--- src/rtl/instr_fetch_unit.sv ---
// Sequential instruction fetch unit: one outstanding word read, instruction register, PC advance on consume.
// Optional build macro IFU_ILLEGAL_CHECK_EN traps fetched words whose low two bits are not 2'b11.
module instr_fetch_unit #(
    parameter logic [31:0] RESET_PC = 32'h0000_0000
) (
    input  logic        i_clk,
    input  logic        i_rst_n,
    output logic        o_imem_req,
    output logic [31:0] o_imem_addr,
    input  logic        i_imem_gnt,
    input  logic        i_imem_rvalid,
    input  logic [31:0] i_imem_rdata,
    output logic        o_valid,
    input  logic        i_ready,
    output logic [31:0] o_instr,
    output logic [6:0]  o_op,
    output logic [2:0]  o_funct3,
    output logic        o_funct7b5,
    output logic [31:0] o_pc,
    output logic [31:0] o_pcplus4,
    input  logic        i_pcsrc,
    input  logic [31:0] i_pctarget,
    output logic        o_trap,
    output logic [1:0]  o_trap_cause
);

    typedef enum logic [1:0] {
        FETCH = 2'd0,
        WAIT  = 2'd1,
        HOLD  = 2'd2,
        TRAP  = 2'd3
    } state_t;

    state_t      state_r;
    logic [31:0] pc_r;
    logic [31:0] instr_r;
    logic        req_r;
    logic        valid_r;
    logic        trap_r;
    logic [1:0]  cause_r;
    logic [31:0] pcplus4_s;
    logic [31:0] next_pc_s;
    logic        illegal_s;

`ifdef IFU_ILLEGAL_CHECK_EN
    assign illegal_s = (i_imem_rdata[1:0] != 2'b11);
`else
    assign illegal_s = 1'b0;
`endif

    assign pcplus4_s = pc_r + 32'd4;
    assign next_pc_s = i_pcsrc ? i_pctarget : pcplus4_s;

    // Fetch FSM; the handshake outputs are registered alongside the state so they never glitch.
    always_ff @(posedge i_clk) begin
        if (!i_rst_n) begin
            state_r <= FETCH;
            pc_r    <= RESET_PC;
            instr_r <= 32'h0000_0013;
            req_r   <= 1'b1;
            valid_r <= 1'b0;
            trap_r  <= 1'b0;
            cause_r <= 2'd0;
        end else begin
            case (state_r)
                FETCH: begin
                    if (i_imem_gnt) begin
                        state_r <= WAIT;
                        req_r   <= 1'b0;
                    end else begin
                        req_r   <= 1'b1;
                    end
                end
                WAIT: begin
                    if (i_imem_rvalid) begin
                        instr_r <= i_imem_rdata;
                        if (illegal_s) begin
                            state_r <= TRAP;
                            trap_r  <= 1'b1;
                            cause_r <= 2'd2;
                        end else begin
                            state_r <= HOLD;
                            valid_r <= 1'b1;
                        end
                    end else begin
                        req_r <= 1'b0;
                    end
                end
                HOLD: begin
                    if (i_ready) begin
                        valid_r <= 1'b0;
                        // A misaligned successor is reported without moving the PC off the faulting instruction.
                        if (next_pc_s[1:0] != 2'b00) begin
                            state_r <= TRAP;
                            trap_r  <= 1'b1;
                            cause_r <= 2'd1;
                        end else begin
                            state_r <= FETCH;
                            pc_r    <= next_pc_s;
                            req_r   <= 1'b1;
                        end
                    end else begin
                        valid_r <= 1'b1;
                    end
                end
                TRAP: begin
                    req_r   <= 1'b0;
                    valid_r <= 1'b0;
                    trap_r  <= 1'b1;
                end
                default: begin
                    state_r <= TRAP;
                    req_r   <= 1'b0;
                    valid_r <= 1'b0;
                    trap_r  <= 1'b1;
                end
            endcase
        end
    end

    assign o_imem_req   = req_r;
    assign o_imem_addr  = pc_r;
    assign o_valid      = valid_r;
    assign o_instr      = instr_r;
    assign o_op         = instr_r[6:0];
    assign o_funct3     = instr_r[14:12];
    assign o_funct7b5   = instr_r[30];
    assign o_pc         = pc_r;
    assign o_pcplus4    = pcplus4_s;
    assign o_trap       = trap_r;
    assign o_trap_cause = cause_r;

endmodule

--- config.mk ---
export PLATFORM = asap7
export DESIGN_NAME = instr_fetch_unit
export DESIGN_NICKNAME = d
export VERILOG_FILES = /design/src/rtl/instr_fetch_unit.sv
export SDC_FILE = /design/constraint.sdc
export NUM_CORES = 1
export LEC_CHECK = 0
export BUFFER_PORTS_ARGS = -buffer_cell BUFx2_ASAP7_75t_R
export CORE_MARGIN = 1
export CORE_UTILIZATION = 44
export CORNER = TC
export CTS_CLUSTER_SIZE = 8
export DETAILED_ROUTE_END_ITERATION = 12
export PLACE_DENSITY_LB_ADDON = 0.1
export SETUP_SLACK_MARGIN = 15.0
export SYNTH_ARGS = -nofsm -noshare
export SYNTH_HDL_FRONTEND = slang
export SYNTH_SLANG_ARGS = --single-unit
--- constraint.sdc ---
# times in ps, capacitances in fF
create_clock -name i_clk -period 436 [get_ports i_clk]
set_clock_uncertainty 20 [all_clocks]
set_input_delay 109 -clock i_clk [delete_from_list [all_inputs] [get_ports i_clk]]
set_output_delay 109 -clock i_clk [all_outputs]
set_load 5 [all_outputs]
==> reports/metrics.csv <==
stage,metric,value,unit
routing,WL final,1440,µm
sta,RSZ-0062 raised after global routing,true,
routing,DR iter-0 viols,76,
power_and_ir_drop,switching power share of the total,26.4,%
routing,Remaining DRCs,0,
sta,Fin. Hold Viols,0,
die,I/O Pins,214,
global_route,first-pass GRT wire length,2220,µm
layout,fin util,60.1,%
power_and_ir_drop,leakage power total,87.1,nW
sta,Final Critical Period,488,ps
logic_synthesis,syn_nets,562,
logic_synthesis,Synth area leaders,"DFFHQNx1 (35%), BUFx2 (9.0%), OA211x2 (6.7%)",
die,Die X,13.4,µm
logic_synthesis,top_reg_cell synth,DFFHQNx1,
clock_network,clock-pin transition on the worst setup and hold timing paths,22,ps
routing,routed via count,5009,
critical_path,WP data required,307,ps
placed_design,Final Wtd Congestion,0.573,
routing,M3 routed WL,606,µm
sta,Slew @ Worst Pin,141,ps
power_and_ir_drop,NetSw,0.120,mW
clock_network,Post-CTS Hold Buffers,0,
die,initial core utilization,44.6,%
global_route,vias in the first global route,4795,
layout,layout cell share with drive strength beyond 1,53.3,%
logic_synthesis,Netlist cell types,30,
power_and_ir_drop,Final Power,0.456,mW
logic_synthesis,gate count after technology mapping,492,
clock_network,clock root buffer,BUFx4,
status,failing checks,setup timing,
layout,Area Overhead vs Synth,34.7,%
global_route,All-Layer GR Usage,9.57,%
logic_synthesis,YS warnings,1,
critical_path,critical path class,reg2out,
routing,M2 Routed Length,561,µm
power_and_ir_drop,power share of the combinational group,18.7,%
sta,Setup Total Neg Slack,-721,ps
clock_network,clock sinks,70,
clock_network,CTS tree,built,
routing,first-pass iteration count of the detailed router,3,
global_route,"Remaining Overflow, GRT",0,
routing,Post-DRT Antenna Nets,0,
clock_network,Worst-Skew Late Latency,62,ps
die,die area,181,µm²
power_and_ir_drop,Int Power,0.336,mW
placed_design,post-detail-place hpwl,1080,µm
sta,Final period util,112,%
die,Rows,42,
logic_synthesis,"FF+latch count, synth",70,
logic_synthesis,most frequent cell after synthesis,INVx1,
clock_network,cts bufs inserted,9,
critical_path,worst-path fanout max,5,
placed_design,area post-placement,73.1,µm²
sta,Max Slew Vio Count,0,
sta,Final Worst Setup Slack,-52.3,ps
power_and_ir_drop,sequential power share,45.3,%
clock_network,# H-tree levels,3,
power_and_ir_drop,clock network power share,36.0,%
power_and_ir_drop,PwrDens,5880,nW/µm²
job,MaxCap Viol Count,0,
clock_network,number of buffers on the longest clock path,2,
logic_synthesis,"FFs w/ async S/R, synth",0,%
critical_path,worst reg2reg setup slack,85,ps
routing,Wirelength per Cell,1.87,µm
routing,drt via density,6.50,
critical_path,type of origin of the critical path,flop,
layout,fin nets,752,
die,CORE AREA,129,µm²
min_path,worst hold path class,reg2reg,
global_route,pin count of the biggest net entering global routing,68,
sta,Rel. slew slack,55.8,%
logic_synthesis,cell taking the most area after synthesis,DFFHQNx1,
layout,ant diodes,0,
die,Die H,13.4,µm
logic_synthesis,Mapped Area,57.6,µm²
status,status,finished with violations,
layout,fin area,77.6,µm²
sta,fmax,2050,MHz
critical_path,Worst Path Arrival,359,ps
sta,"Setup violations, final",23,
power_and_ir_drop,Max IR drop VDD,0.00239,V
logic_synthesis,synth cell count leaders,"INVx1 (79), BUFx2 (71), DFFHQNx1 (70), AO21x1 (43), NAND2x1 (35)",
routing,M4 WL,153,µm
routing,max layer used,M5,
logic_synthesis,Syn Area/Cell,0.117,µm²
logic_synthesis,sequential area share after synthesis,35.4,%
placed_design,I/O Buffers,212,
critical_path,crit end category,primary output,
logic_synthesis,area share of the largest cell type after synthesis,35.4,%
[through the flow]
stage | hold WS, ps | instances | worst slack, ps
after global routing | 48.0 | 771 | -64.9
after floorplan | 41.6 | 492 | -26.6
after CTS | 47.6 | 770 | -55.5
final | 46.8 | 771 | -52.3
after detailed placement | 47.6 | 747 | 4.70
after global placement | 46.7 | 747 | 5.16
[per-layer routing]
| metal | track usage [%] | vias to the layer above |
|---|---|---|
| M6 | 0 | 0 |
| M5 | 5.68 | 0 |
| M1 | - | 1981 |
| M2 | 21.3 | 2538 |
| M4 | 4.24 | 131 |
| M3 | 16.4 | 359 |
| M7 | 0 | - |
[layout by cell type, fill, tap and decap left out, drive strengths merged, types with 9 or more instances in the layout]
master  instances
XNOR2          20
DFFHQN         70
AO21           44
NAND2          35
AO22           16
INV            79
NOR2            9
BUF           267
OR4            15
OA211          33
OA21            9
AND2           18
OR2            12
AO32           12
OR3            20
[area by class of cell]
| type | count | area [µm²] |
|---|---|---|
| Clock buffer | 16 | 2.23 |
| Inverter | 79 | 3.46 |
| Fill cell | 729 | 51.6 |
| Timing Repair Buffer | 251 | 20.5 |
| Tie cell | 1 | 0.0437 |
| Tap cell | 84 | 2.45 |
| Sequential cell | 70 | 20.4 |
| Multi-Input combinational cell | 270 | 28.6 |
[critical path: stages, from the launching register on]
cell and delay [ps]:
DFFHQNx2 62, OR4x1 43, OR4x2 49, BUFx3 24, OR4x1 39, OR2x2 25, XNOR2x2 31, BUFx4f 22
[power groups by stage]
stage               sequential [mW]  clock [mW]  combinational (mW)
floorplan                     0.215           0              0.0618
global placement              0.215           0              0.0844
detailed placement            0.215           0              0.0846
CTS                           0.207       0.166              0.0857
global route                  0.207       0.172              0.0888
finish                        0.207       0.165              0.0852
[state kept, by name, indices dropped and copies added (netlist names)]
signal / count
state_r: 2
o_instr: 32
o_imem_addr: 32
o_trap_cause: 1
o_valid: 1
o_trap: 1
o_imem_req: 1
[kinds of logic (layout without fill, tap and decap cells)]
group | after synthesis | in the layout | share of synthesized area, %
simple gates | 122 | 122 | 19.4
flops | 70 | 70 | 35.4
other cells | 1 | 1 | 0.0759
xor+xnor | 21 | 21 | 5.84
compound gates | 127 | 127 | 24.1
buf+inv | 151 | 346 | 15.2
[worst paths after layout]
path,start,to,cells after the start
max,o_imem_addr[2]$_SDFFE_PN0P_,o_pcplus4[25],7
min,o_trap$_SDFFE_PN0P_,o_trap$_SDFFE_PN0P_,2
max reg2reg,o_imem_addr[2]$_SDFFE_PN0P_,o_imem_addr[31]$_SDFFE_PN0P_,9
min reg2reg,o_trap$_SDFFE_PN0P_,o_trap$_SDFFE_PN0P_,2
[timing repair]
action / in CTS / in global routing
setup buffers: 7 / 2
resized for setup: 67 / 0
pin swaps: 21 / 10
setup endpoints to repair: 25 / 25
Note: power is estimated with default switching activity, not from simulation.
